### src/rtl/pipeline_write_tracker_pkg.sv
// Shared pipeline tracking types and constants.
// Optional feature macro used by the top: PIPELINE_STALL_COUNT_EN.
package pipeline_write_tracker_pkg;

    localparam int REG_W = 5;
    localparam logic [REG_W-1:0] ZERO_REG = 5'd31;

    // One pipeline stage's view of the instruction it holds.
    typedef struct packed {
        logic [REG_W-1:0] writeReg;
        logic             RegWrite;
        logic             MemRead;
    } track_entry_t;

    // Empty slot: targets XZR, writes nothing, is not a load.
    localparam track_entry_t BUBBLE = '{writeReg: ZERO_REG, RegWrite: 1'b0, MemRead: 1'b0};

endpackage

### src/rtl/pipeline_track_stage.sv
// Single tracking entry: resets to BUBBLE, loads on i_load_en,
// and loads BUBBLE instead of i_d when i_bubble_sel is set.
module pipeline_track_stage
    import pipeline_write_tracker_pkg::*;
(
    input  logic         i_clk,
    input  logic         i_rst_n,
    input  logic         i_load_en,
    input  logic         i_bubble_sel,
    input  track_entry_t i_d,
    output track_entry_t o_q
);

    track_entry_t r_q;

    // Entry register: hold when not enabled, else capture data or a bubble.
    always_ff @(posedge i_clk or negedge i_rst_n) begin
        if (!i_rst_n) begin
            r_q <= BUBBLE;
        end else if (i_load_en) begin
            r_q <= i_bubble_sel ? BUBBLE : i_d;
        end
    end

    assign o_q = r_q;

endmodule

### src/rtl/pipeline_write_tracker.sv
// Tracks destination/write-enable/load info of instructions through
// EX, MEM and WB, and raises a one-cycle load-use stall against ID.
// Define PIPELINE_STALL_COUNT_EN to add the saturating stallCount output.
module pipeline_write_tracker #(
    parameter int               REG_W    = pipeline_write_tracker_pkg::REG_W,
    parameter logic [REG_W-1:0] ZERO_REG = pipeline_write_tracker_pkg::ZERO_REG
) (
    input  logic             clk,
    input  logic             reset,
    input  logic [REG_W-1:0] writeReg_ID,
    input  logic             RegWrite_ID,
    input  logic             MemRead_ID,
    input  logic [REG_W-1:0] readRegA_ID,
    input  logic [REG_W-1:0] readRegB_ID,
    input  logic             hold,
    input  logic             flush,
    output logic [REG_W-1:0] writeReg_EX,
    output logic [REG_W-1:0] writeReg_MEM,
    output logic [REG_W-1:0] writeReg_WB,
    output logic             RegWrite_EX,
    output logic             RegWrite_MEM,
    output logic             RegWrite_WB,
`ifdef PIPELINE_STALL_COUNT_EN
    output logic             stall,
    output logic [31:0]      stallCount
`else
    output logic             stall
`endif
);

    import pipeline_write_tracker_pkg::track_entry_t;

    track_entry_t w_id_entry;
    track_entry_t w_ex_q;
    track_entry_t w_mem_q;
    track_entry_t w_wb_q;
    logic         w_advance;
    logic         w_ex_bubble;
    logic         w_stall;
    logic         w_unused_wb_memread;

    // A write to XZR is captured as a non-write so nothing downstream forwards it.
    assign w_id_entry.writeReg = writeReg_ID;
    assign w_id_entry.RegWrite = RegWrite_ID & (writeReg_ID != ZERO_REG);
    assign w_id_entry.MemRead  = MemRead_ID;

    // Load-use hazard: a real load in EX whose destination is read by ID.
    assign w_stall = w_ex_q.MemRead & w_ex_q.RegWrite & (w_ex_q.writeReg != ZERO_REG)
                   & ((w_ex_q.writeReg == readRegA_ID) | (w_ex_q.writeReg == readRegB_ID));

    // hold freezes everything; flush or stall insert a bubble into EX.
    assign w_advance   = ~hold;
    assign w_ex_bubble = flush | w_stall;

    pipeline_track_stage u_ex (
        .i_clk        (clk),
        .i_rst_n      (reset),
        .i_load_en    (w_advance),
        .i_bubble_sel (w_ex_bubble),
        .i_d          (w_id_entry),
        .o_q          (w_ex_q)
    );

    pipeline_track_stage u_mem (
        .i_clk        (clk),
        .i_rst_n      (reset),
        .i_load_en    (w_advance),
        .i_bubble_sel (1'b0),
        .i_d          (w_ex_q),
        .o_q          (w_mem_q)
    );

    pipeline_track_stage u_wb (
        .i_clk        (clk),
        .i_rst_n      (reset),
        .i_load_en    (w_advance),
        .i_bubble_sel (1'b0),
        .i_d          (w_mem_q),
        .o_q          (w_wb_q)
    );

    // The load flag is not needed once the instruction has left MEM.
    assign w_unused_wb_memread = w_wb_q.MemRead;

    assign writeReg_EX  = w_ex_q.writeReg;
    assign writeReg_MEM = w_mem_q.writeReg;
    assign writeReg_WB  = w_wb_q.writeReg;
    assign RegWrite_EX  = w_ex_q.RegWrite;
    assign RegWrite_MEM = w_mem_q.RegWrite;
    assign RegWrite_WB  = w_wb_q.RegWrite;
    assign stall        = w_stall;

`ifdef PIPELINE_STALL_COUNT_EN
    logic [31:0] r_stall_count;

    // Count edges on which a stall actually takes effect; saturate at all-ones.
    always_ff @(posedge clk or negedge reset) begin
        if (!reset) begin
            r_stall_count <= 32'd0;
        end else if (w_stall && !hold && (r_stall_count != 32'hFFFF_FFFF)) begin
            r_stall_count <= r_stall_count + 32'd1;
        end
    end

    assign stallCount = r_stall_count;
`endif

endmodule

### config.mk
export PLATFORM = ihp-sg13g2
export DESIGN_NAME = pipeline_write_tracker
export DESIGN_NICKNAME = d
export VERILOG_FILES = /design/src/rtl/pipeline_write_tracker_pkg.sv /design/src/rtl/pipeline_track_stage.sv /design/src/rtl/pipeline_write_tracker.sv
export SDC_FILE = /design/constraint.sdc
export NUM_CORES = 1
export LEC_CHECK = 0
export BUFFER_PORTS_ARGS = -buffer_cell sg13g2_buf_2
export CAP_MARGIN = 30
export CORE_UTILIZATION = 50
export CTS_BUF_LIST = sg13g2_buf_16
export DETAILED_ROUTE_END_ITERATION = 16
export HOLD_SLACK_MARGIN = 0.03
export PLACE_DENSITY = 0.78
export SLEW_MARGIN = 15
export SYNTH_ARGS = -nofsm -noshare
export SYNTH_HDL_FRONTEND = slang
export SYNTH_HIERARCHICAL = 1
export SYNTH_SLANG_ARGS = --single-unit
### constraint.sdc
create_clock -name clk -period 1.6 [get_ports clk]
set_input_delay 0.24 -clock clk [delete_from_list [all_inputs] [get_ports clk]]
set_output_delay 0.24 -clock clk [all_outputs]
set_load 0.02 [all_outputs]
Yosys cells after proc, flatten, opt, wreduce, memory -nomap -nowiden
Index checks and enable logic that the tools add are counted.

Register bits: 19. Output and inout port bits: 19. Word-level logic and storage cells: 18. Bits of input ports: 21.

Equality and inequality tests: 4. Muxes and demuxes: 1. Bitwise gates (word level): 6.

Operators with widths (number): 5-bit equality test (2); 5-bit != test, second input constant (2); 7-bit two-way mux (1); 1-bit AND (4); 1-bit OR (2).

Longest topological paths before layout
Gate-level depths: netlist of the first run.

Depth in word-level cells: 5. Mapped depth: 7. Gate-level depth less buffers: 7.

Modules after synthesis
Netlist of the first run, hierarchy kept.

Modules (own cells, without submodules): pipeline_track_stage (seq. area each 342.9 um^2, area each 596.9 um^2, cells each 27, times used 3); pipeline_write_tracker (seq. area each 0.0 um^2, area each 281.2 um^2, cells each 26, times used 1).

Worst setup path after synthesis of the first run
No wires, ideal clock.

Path kind: flip-flop to flip-flop. Start: register u_ex.r_q, in the netlist u_ex/o_q[5]. End: register u_ex.r_q, in the netlist u_ex/o_q[2]. Stages on the path, launching flop included: 8. Buffers on the path: 0. Slack: 0.450 ns. Data required time: 1.478 ns. Period minus slack after synthesis: 1.150 ns. Arrival time: 1.028 ns. Library setup time: 0.122 ns. Cell sequence: dfrbpq_1 -> inv_1 -> xor2_1 -> nor3_1 -> a22oi_1 -> o21ai_1 -> nor2_1 -> mux2_1.

Longest elaborated chain between the ends: 5. Elaborated cells between the ends (all ways): 8. Classes of those cells: 3 x eq/ne; 1 x mux; 4 x bitwise.

RTL lines: from (decl) (RTL line pipeline_track_stage.sv:14) `track_entry_t r_q;`; from (signal assigned) (RTL line pipeline_track_stage.sv:21) `r_q <= i_bubble_sel ? BUBBLE : i_d;`; 5-bit != test or 5-bit equality test (tied branches) (RTL line pipeline_write_tracker.sv:48, pipeline_write_tracker.sv:49); 1-bit AND or 1-bit OR (tied branches) (RTL line pipeline_write_tracker.sv:48, pipeline_write_tracker.sv:49); 1-bit AND (*) (RTL line pipeline_write_tracker.sv:49) `& ((w_ex_q.writeReg == readRegA_ID) | (w_ex_q.writeReg == readRegB_ID));`; 1-bit OR (*) (RTL line pipeline_write_tracker.sv:53) `assign w_ex_bubble = flush | w_stall;`; named net w_ex_bubble (RTL line pipeline_write_tracker.sv:38) `logic w_ex_bubble;`; 7-bit two-way mux (*) (RTL line pipeline_track_stage.sv:21).

The timed path passes the listed nets; every way through them passes the cells marked *. A chain may end at the register's enable or synchronous reset.

Worst setup path in the final report of the first run
Start: register u_ex.r_q, in the netlist u_ex/o_q[5]. End: register u_ex.r_q, in the netlist u_ex/o_q[4].

Same word-level chain as after synthesis.

==> impl_metrics.env, run 1 <==
export IMPL_wirelength_mm=3.38
export IMPL_fin_nets=180
export IMPL_track_usage=0.0534
export IMPL_max_freq_mhz=775
export IMPL_cts_tree="done"
export IMPL_cp_required_ns=1.61
export IMPL_post_route_util=0.667
export IMPL_dr_pass1_iters=3
export IMPL_globalplace_congestion=0.514
export IMPL_crit_fanout=7
export IMPL_cts_root_buf="buf_16"
export IMPL_num_io_pins=40
export IMPL_core_um2=3720
export IMPL_worstSetupStartpointType="flop"
export IMPL_clkLatencyLatePin_ns=0.13
export IMPL_clock_path_buffers=2
export IMPL_cts_buffers=5
export IMPL_setup_viol=0
export IMPL_worstPathCellList="inv_1, xor2_1, nor3_1, a22oi_1, o21ai_1, nor2_1, mux2_1"
export IMPL_wl_metal4_um=9
export IMPL_final_common_cell="buf_2"
export IMPL_maxSlewHeadroom=0.881
export IMPL_netlist_instances=101
export IMPL_p_leak_nw=95.4
export IMPL_fin_crit_sh=0.806
export IMPL_fp_dieW_um=97.0
export IMPL_vias=757
export IMPL_die_area_um2=9400
export IMPL_synthesis_area_um2=1920
export IMPL_rsz0062_at_grt="no"
export IMPL_wl_per_cell_um=21.4
export IMPL_postRouteAntennaNets=0
export IMPL_area_growth_pct=29.1
export IMPL_hp_class="in2async"
export IMPL_worstPathArrival_ns=1.30
export IMPL_grt_pass1_wl_mm=5.29
export IMPL_grt_max_degree=9
export IMPL_max_cap_viol_count=0
export IMPL_max_stage_delay_ns=0.29
export IMPL_grt_ovfl_total=0
export IMPL_min_period_ns=1.29
export IMPL_peakVddDrop_mv=2.96
export IMPL_ctsResizeCount=0
export IMPL_drive_gt1_frac=0.278
export IMPL_yosys_warnings=6
export IMPL_metal2Wirelength_mm=2.04
export IMPL_setup_tns_ns=0
export IMPL_final_cell_mix="39 x buf_2, 19 x inv_1, 19 x mux2_1, 19 x dfrbpq_1, 18 x nor2_1"
export IMPL_clock_sinks=19
export IMPL_cts_clk_slew_worst_paths_ns=0.02
export IMPL_die_h_um=97.0
export IMPL_start_util=0.517
export IMPL_status="completed"
export IMPL_path_class="reg2reg"
export IMPL_place_worst_setup_slack_ns=0.304
export IMPL_diodes=0
export IMPL_hold_viol=0
export IMPL_worst_pin_slew_ns=0.299
export IMPL_drv_slew=0
export IMPL_end_kind="flop"
export IMPL_avgSynthCellArea_um2=19.0
export IMPL_vias_per_cell=4.79
export IMPL_port_buffers=39
export IMPL_htreeDepth=2
export IMPL_postCtsSetupBuffers=0
export IMPL_drt_iter0_drc=37
export IMPL_drc=0
export IMPL_power_density_nw_per_um2=590
export IMPL_tap_cell_count=0
export IMPL_rows=16
export IMPL_drv_fanout=0
export IMPL_grt_pass1_vias=824
export IMPL_finalClockSkew_ns=0.00111
export IMPL_hpwlAfterDp_mm=2.80
export IMPL_setup_slack_ns=0.310
export IMPL_cts_hold_buf=0
export IMPL_crit_slowest_cell="o21ai_1"
export IMPL_wl_metal3_mm=1.33
export IMPL_antenna_found_initial=0
==> metrics by stage <==
stage / cell area, um^2 / hold slack, ns / cells / power (mW)
6_report: 2480 / 0.310 / 158 / 1.46
5_1_grt: 2480 / 0.309 / 158 / 1.51
4_1_cts: 2480 / 0.308 / 158 / 1.47
3_5_place_dp: 2250 / 0.309 / 152 / 0.862
3_3_place_gp: 2250 / 0.308 / 152 / 0.858
2_1_floorplan: 2000 / 0.299 / 112 / 0.813
==> worst max-delay path: cells and delay by family (launching register included) <==
| family | cells | cell delay [ns] |
|---|---|---|
| and+or+nand+nor | 2 | 0.25 |
| AOI/OAI and AO/OA | 2 | 0.42 |
| xor gates and xnor gates | 1 | 0.12 |
| muxes | 1 | 0.12 |
| DFF | 1 | 0.18 |
| buffers and inverters | 1 | 0.09 |
==> flip-flops by register name, indices dropped and copies added (netlist names) <==
| signal | cells |
|---|---|
| u_ex/o_q | 7 |
| u_mem/o_q | 6 |
| u_wb/o_q | 6 |
==> routing by layer <==
layer   vias up  part of all wire  global-route usage
Metal5        -                 0                   0
Metal4        0            0.0027                   0
Metal3        2              0.39              0.0718
Metal2      319              0.60               0.153
Metal1      436                 -                   -
==> layout make-up <==
type	instances	area [um^2]
fill	181	1240
sequential	19	931
multi-input combinational	60	748
timing repair buffer	43	383
clock buffer	5	227
inverter	18	98.0
tie	12	87.1
clock inverter	1	5.44
==> power by group <==
part	internal [mW]	total [mW]	switching, mW
combinational	0.0770	0.158	0.0806
sequential	0.688	0.700	0.0117
clock	0.456	0.605	0.149
total	1.22	1.46	0.242
==> final timing paths <==
check | start | to | slack [ns] | cells past startpoint
hold / removal | reset | u_wb/o_q[1] | 0.31 | 1
min in group clk | u_ex/o_q[3] | u_ex/o_q[3] | 0.32 | 1
setup reg to reg | u_ex/o_q[5] | u_ex/o_q[4] | 0.31 | 7
max in group asynchronous | reset | u_mem/o_q[2] | 1.00 | 2
setup / recovery | u_ex/o_q[5] | u_ex/o_q[4] | 0.31 | 7
hold reg to reg | u_ex/o_q[3] | u_ex/o_q[3] | 0.32 | 1
Note: power is estimated with default switching activity, not from simulation.
==> inputs of run 2 (changes only) <==
--- a/config.mk
+++ b/config.mk
@@ -5,6 +5,7 @@
 export SDC_FILE = /design/constraint.sdc
 export NUM_CORES = 1
 export LEC_CHECK = 0
+export ABC_AREA = 1
 export BUFFER_PORTS_ARGS = -buffer_cell sg13g2_buf_2
 export CAP_MARGIN = 30
 export CORE_UTILIZATION = 50
==> constraint.sdc (replaced) <==
create_clock -name clk -period 1.3 [get_ports clk]
set_input_delay 0.195 -clock clk [delete_from_list [all_inputs] [get_ports clk]]
set_output_delay 0.195 -clock clk [all_outputs]
set_load 0.02 [all_outputs]
==> run 2 against run 1 <==
  * Sequential share of layout area is 2.9 points lower
  * Clock power is 23% higher
  * Clock skew is 0.00077 ns higher
  * Largest power group unchanged
==> impl_metrics.env, run 2 <==
export IMPL_status="completed"
export IMPL_worstSetupStartpointType="flop"
export IMPL_cts_clk_slew_worst_paths_ns=0.02
export IMPL_clock_path_buffers=2
export IMPL_clock_sinks=19
export IMPL_max_cap_viol_count=0
export IMPL_setup_viol=0
export IMPL_rows=16
export IMPL_drv_slew=0
export IMPL_dp_cells=199
export IMPL_die_area_um2=9570
export IMPL_path_class="reg2out"
export IMPL_num_io_pins=40
export IMPL_p_leak_nw=85.9
export IMPL_crit_fanout=5
export IMPL_finalClockSkew_ns=0.00188
export IMPL_vias=963
export IMPL_grt_pass1_wl_mm=6.12
export IMPL_htreeDepth=2
export IMPL_track_usage=0.0618
export IMPL_die_h_um=97.8
export IMPL_hpwlAfterDp_mm=3.32
export IMPL_final_cell_mix="60 x nand2_1, 39 x buf_2, 19 x dfrbpq_1"
export IMPL_wirelength_mm=3.92
export IMPL_fp_dieW_um=97.8
export IMPL_diodes=0
export IMPL_place_worst_setup_slack_ns=0.0777
export IMPL_setup_slack_ns=0.153
export IMPL_avgSynthCellArea_um2=13.7
export IMPL_clkLatencyLatePin_ns=0.13
export IMPL_cts_tree="done"
export IMPL_cts_root_buf="buf_16"
export IMPL_synthesis_area_um2=1970
export IMPL_start_util=0.523
export IMPL_yosys_warnings=6
export IMPL_cp_common_cell="nand2_1"
export IMPL_rsz0062_at_grt="no"
export IMPL_grt_ovfl_total=0
export IMPL_placed_cell_area_um2=2440
export IMPL_worst_pin_slew_ns=0.228
export IMPL_drv_fanout=0
export IMPL_min_period_ns=1.15
export IMPL_hp_class="in2reg"
export IMPL_final_common_cell="nand2_1"
export IMPL_worstPathCellList="inv_2, xnor2_1, nand2_1, nor2_1, nand2_1, nand2_1, nand2_2, inv_1, buf_2"
export IMPL_netlist_instances=144
export IMPL_postCtsSetupBuffers=0
export IMPL_power_density_nw_per_um2=662
export IMPL_vias_per_cell=4.70
export IMPL_max_freq_mhz=872
export IMPL_drive_gt1_frac=0.356
export IMPL_grt_pass1_vias=947
export IMPL_max_stage_delay_ns=0.18
export IMPL_end_kind="output port"
export IMPL_fill_cells=186
export IMPL_hold_viol=0
export IMPL_antenna_found_initial=0
export IMPL_cts_buffers=5
export IMPL_largest_reg_flops=7
export IMPL_area_growth_pct=36.2
export IMPL_maxSlewHeadroom=0.909
export IMPL_drt_iter0_drc=73
export IMPL_peakVddDrop_mv=13.4
export IMPL_cp_top_family="simple AND/OR/NAND/NOR gates"
export IMPL_dr_pass1_iters=4
export IMPL_grt_max_degree=9
export IMPL_postRouteAntennaNets=0
export IMPL_core_um2=3770
export IMPL_fin_nets=227
export IMPL_tap_cell_count=0
export IMPL_fin_area_um2=2690
export IMPL_worstPathArrival_ns=0.95
export IMPL_crit_slowest_cell="dfrbpq_1"
export IMPL_setup_tns_ns=0
export IMPL_globalplace_congestion=0.504
export IMPL_drc=0
export IMPL_fin_crit_sh=0.882
export IMPL_path_buf_inv=3
export IMPL_cp_required_ns=1.11
export IMPL_wl_per_cell_um=19.1
export IMPL_port_buffers=39
export IMPL_holdWs_ns=0.233
export IMPL_finalNonFillerCells=205
run 2: repair_timing:
| item | CTS | global route |
|---|---|---|
| resized for setup | 0 | 6 |
| hold buffers | 0 | 0 |
| endpoints found under the setup margin | 0 | 8 |
run 2: area by class of cell:
class	count	area, um^2	share of cell area
Inverter	25	167	0.0621
Clock buffer	5	227	0.0843
Timing Repair Buffer	44	390	0.145
Clock inverter	1	5.44	0.00202
Sequential cell	19	931	0.346
Tie cell	12	87.1	0.0324
Multi-Input combinational cell	99	882	0.328
run 2: stage by stage:
| step | total power, mW | util |
|---|---|---|
| after floorplan | 0.958 | - |
| after global placement | 1.03 | 0.648 |
| after detailed placement | 1.04 | 0.648 |
| after CTS | 1.79 | 0.709 |
| after global routing | 1.84 | 0.713 |
| final | 1.78 | 0.713 |
run 2: path summary, 6_finish.rpt:
check                              from  slack (ns)           end  depth (start not counted)
max                         u_ex/o_q[6]        0.15         stall                          9
min                          MemRead_ID        0.23   u_ex/o_q[0]                          3
max reg2reg                 u_ex/o_q[4]        0.22   u_ex/o_q[2]                         10
min reg2reg                u_mem/o_q[2]        0.29  u_mem/o_q[2]                          2
max in group asynchronous         reset        0.72  u_mem/o_q[1]                          2
min in group asynchronous         reset        0.29  u_mem/o_q[5]                          1
run 2: report_power, final:
group	switching (mW)	internal, mW	total [mW]
Sequential	0.0124	0.838	0.850
Clock	0.186	0.561	0.747
Combinational	0.109	0.0741	0.183
run 2: tightest hold or removal path: stages:
cell and delay (ns):
buf_2 0.06, nand3_1 0.04, nand2_1 0.04
run 2: metal layers:
| metal | vias up | global-route usage | wire length (um) |
|---|---|---|---|
| Metal5 | - | 0 | 0 |
| Metal1 | 547 | - | - |
| Metal3 | 10 | 0.0785 | 1460 |
| Metal4 | 0 | 0.00314 | 110 |
| Metal2 | 406 | 0.180 | 2350 |
==> inputs of run 3 (changes only) <==
==> constraint.sdc (replaced) <==
create_clock -name clk -period 1.1 [get_ports clk]
set_input_delay 0.165 -clock clk [delete_from_list [all_inputs] [get_ports clk]]
set_output_delay 0.165 -clock clk [all_outputs]
set_load 0.02 [all_outputs]
==> run 3 against run 2 <==
  * Global-route usage about the same
  * Clock-buffer cell count stayed put
  * Setup slack lost 0.095 ns
  * Non-clock buffer count is 3 higher
  * Highest routed layer unchanged
  * Hold slack got worse by 0.030 ns
  * Largest cell class unchanged
  * Cell count grew 1.5%
==> impl_metrics.env, run 3 (synthesized netlist as in run 2, its figures left out) <==
export IMPL_htreeDepth=2
export IMPL_reg2regPathDepth=11
export IMPL_crit_fanout=5
export IMPL_grt_pass1_wl_mm=6.31
export IMPL_final_cell_mix="57 x nand2_1, 39 x buf_2, 16 x nor2_2"
export IMPL_hold_depth=3
export IMPL_largest_reg_flops=7
export IMPL_power_density_nw_per_um2=767
export IMPL_hpwlAfterDp_mm=3.23
export IMPL_fp_dieW_um=97.8
export IMPL_vias=960
export IMPL_cts_root_buf="buf_16"
export IMPL_cts_hold_buf=0
export IMPL_worst_pin_slew_ns=0.202
export IMPL_maxSlewHeadroom=0.919
export IMPL_min_to="u_ex/o_q[0]"
export IMPL_area_growth_pct=40.3
export IMPL_grt_max_degree=9
export IMPL_p_total_mw=2.13
export IMPL_port_buffers=39
export IMPL_clkLatencyLatePin_ns=0.13
export IMPL_wl_per_cell_um=18.7
export IMPL_final_common_cell="nand2_1"
export IMPL_min_period_ns=1.04
export IMPL_cts_clk_slew_worst_paths_ns=0.02
export IMPL_drive_gt1_frac=0.404
export IMPL_max_freq_mhz=960
export IMPL_path_class="reg2out"
export IMPL_timing_rr_start="u_ex/o_q[3]"
export IMPL_worstSetupStartpointType="flop"
export IMPL_fill_cells=202
export IMPL_grt_ovfl_total=0
export IMPL_p_leak_nw=77.1
export IMPL_finalClockSkew_ns=0.00245
export IMPL_cts_tree="done"
export IMPL_wirelength_mm=3.89
export IMPL_fin_crit_sh=0.947
export IMPL_hold_viol=0
export IMPL_clock_path_buffers=2
export IMPL_postRouteAntennaNets=0
export IMPL_die_area_um2=9570
export IMPL_end_kind="output port"
export IMPL_vias_per_cell=4.62
export IMPL_drv_slew=0
export IMPL_grt_pass1_vias=1032
export IMPL_antenna_found_initial=0
export IMPL_multi_input_area_um2=896
export IMPL_start_util=0.523
export IMPL_peakVddDrop_mv=25.3
export IMPL_r2r_setup_slack_ns=0.11
export IMPL_core_um2=3770
export IMPL_fin_nets=230
export IMPL_die_h_um=97.8
export IMPL_hp_class="in2reg"
export IMPL_worstPathArrival_ns=0.88
export IMPL_status="completed"
export IMPL_rows=16
export IMPL_dr_pass1_iters=4
export IMPL_max_cap_viol_count=0
export IMPL_tap_cell_count=0
export IMPL_drv_fanout=0
export IMPL_drc=0
export IMPL_min_from="MemRead_ID"
export IMPL_globalplace_congestion=0.512
export IMPL_clock_sinks=19
export IMPL_setup_viol=0
export IMPL_diodes=0
export IMPL_regArea_um2=940
export IMPL_num_io_pins=40
export IMPL_track_usage=0.0620
export IMPL_holdWs_ns=0.203
export IMPL_cp_required_ns=0.94
export IMPL_r2r_end="u_ex/o_q[3]"
export IMPL_drt_iter0_drc=46
export IMPL_cts_buffers=5
[run 3: cell types whose count changed in the layout (fill, tap and decap cells not counted), sizes merged]
cell | before | now
buf | 49 | 52
[run 3: per-layer routing]
layer / wire length (um) / vias up / global-route usage
Metal5: 0 / - / 0
Metal4: 63 / 0 / 0
Metal3: 1440 / 9 / 0.0839
Metal2: 2390 / 398 / 0.177
Metal1: - / 553 / -
[run 3: critical path, cell delays in order (launching register included)]
cell and delay (ns):
dfrbpq_2 0.19, inv_4 0.04, xnor2_1 0.09, nand2_1 0.08, nor2_2 0.07, nand2_2 0.06, nand2_2 0.03, nand2_2 0.06
inv_2 0.04, buf_8 0.07
[run 3: power by group]
group	internal [mW]	switching, mW
Sequential	0.995	0.0189
Clock	0.663	0.225
Combinational	0.0931	0.130
Total	1.75	0.374
[run 3: repair_timing]
action                     in CTS  in global routing
gates cloned                    0                  0
resized for setup               6                 16
pin swaps                       0                  6
setup buffers                   0                  2
setup endpoints to repair       8                  8
[run 3: how the worst max path moves through the flow]
| stage | slack (ns) | depth (start not counted) | start | to |
|---|---|---|---|---|
| 5_1_grt | -0.003 | 9 | u_ex/o_q[6] | stall |
| 4_1_cts | 0.01 | 9 | u_ex/o_q[2] | stall |
| 6_report | 0.06 | 9 | u_ex/o_q[3] | stall |
| 2_1_floorplan | 0.02 | 10 | u_ex/o_q[4] | u_ex/o_q[2] |
| 3_5_place_dp | -0.06 | 11 | u_ex/o_q[3] | u_ex/o_q[2] |
| 3_3_place_gp | 0.001 | 11 | u_ex/o_q[2] | u_ex/o_q[1] |
[run 3: cell type report]
type / instances / share of cell area
Clock buffer: 5 / 0.0819
Sequential cell: 19 / 0.339
Clock inverter: 1 / 0.00196
Multi-Input combinational cell: 99 / 0.324
Tie cell: 12 / 0.0314
Timing Repair Buffer: 47 / 0.155
Inverter: 25 / 0.0675
[run 3: through the flow]
step	utilization	setup slack (ns)	TNS [ns]	instance area, um^2	std cells
after floorplan	-	0.0159	0	2050	155
after global placement	0.650	0.00118	0	2450	200
after detailed placement	0.650	-0.0552	-0.244	2450	200
after CTS	0.715	0.0107	0	2700	206
after global routing	0.734	-0.00254	-0.00254	2770	208
final	0.734	0.0580	0	2770	208
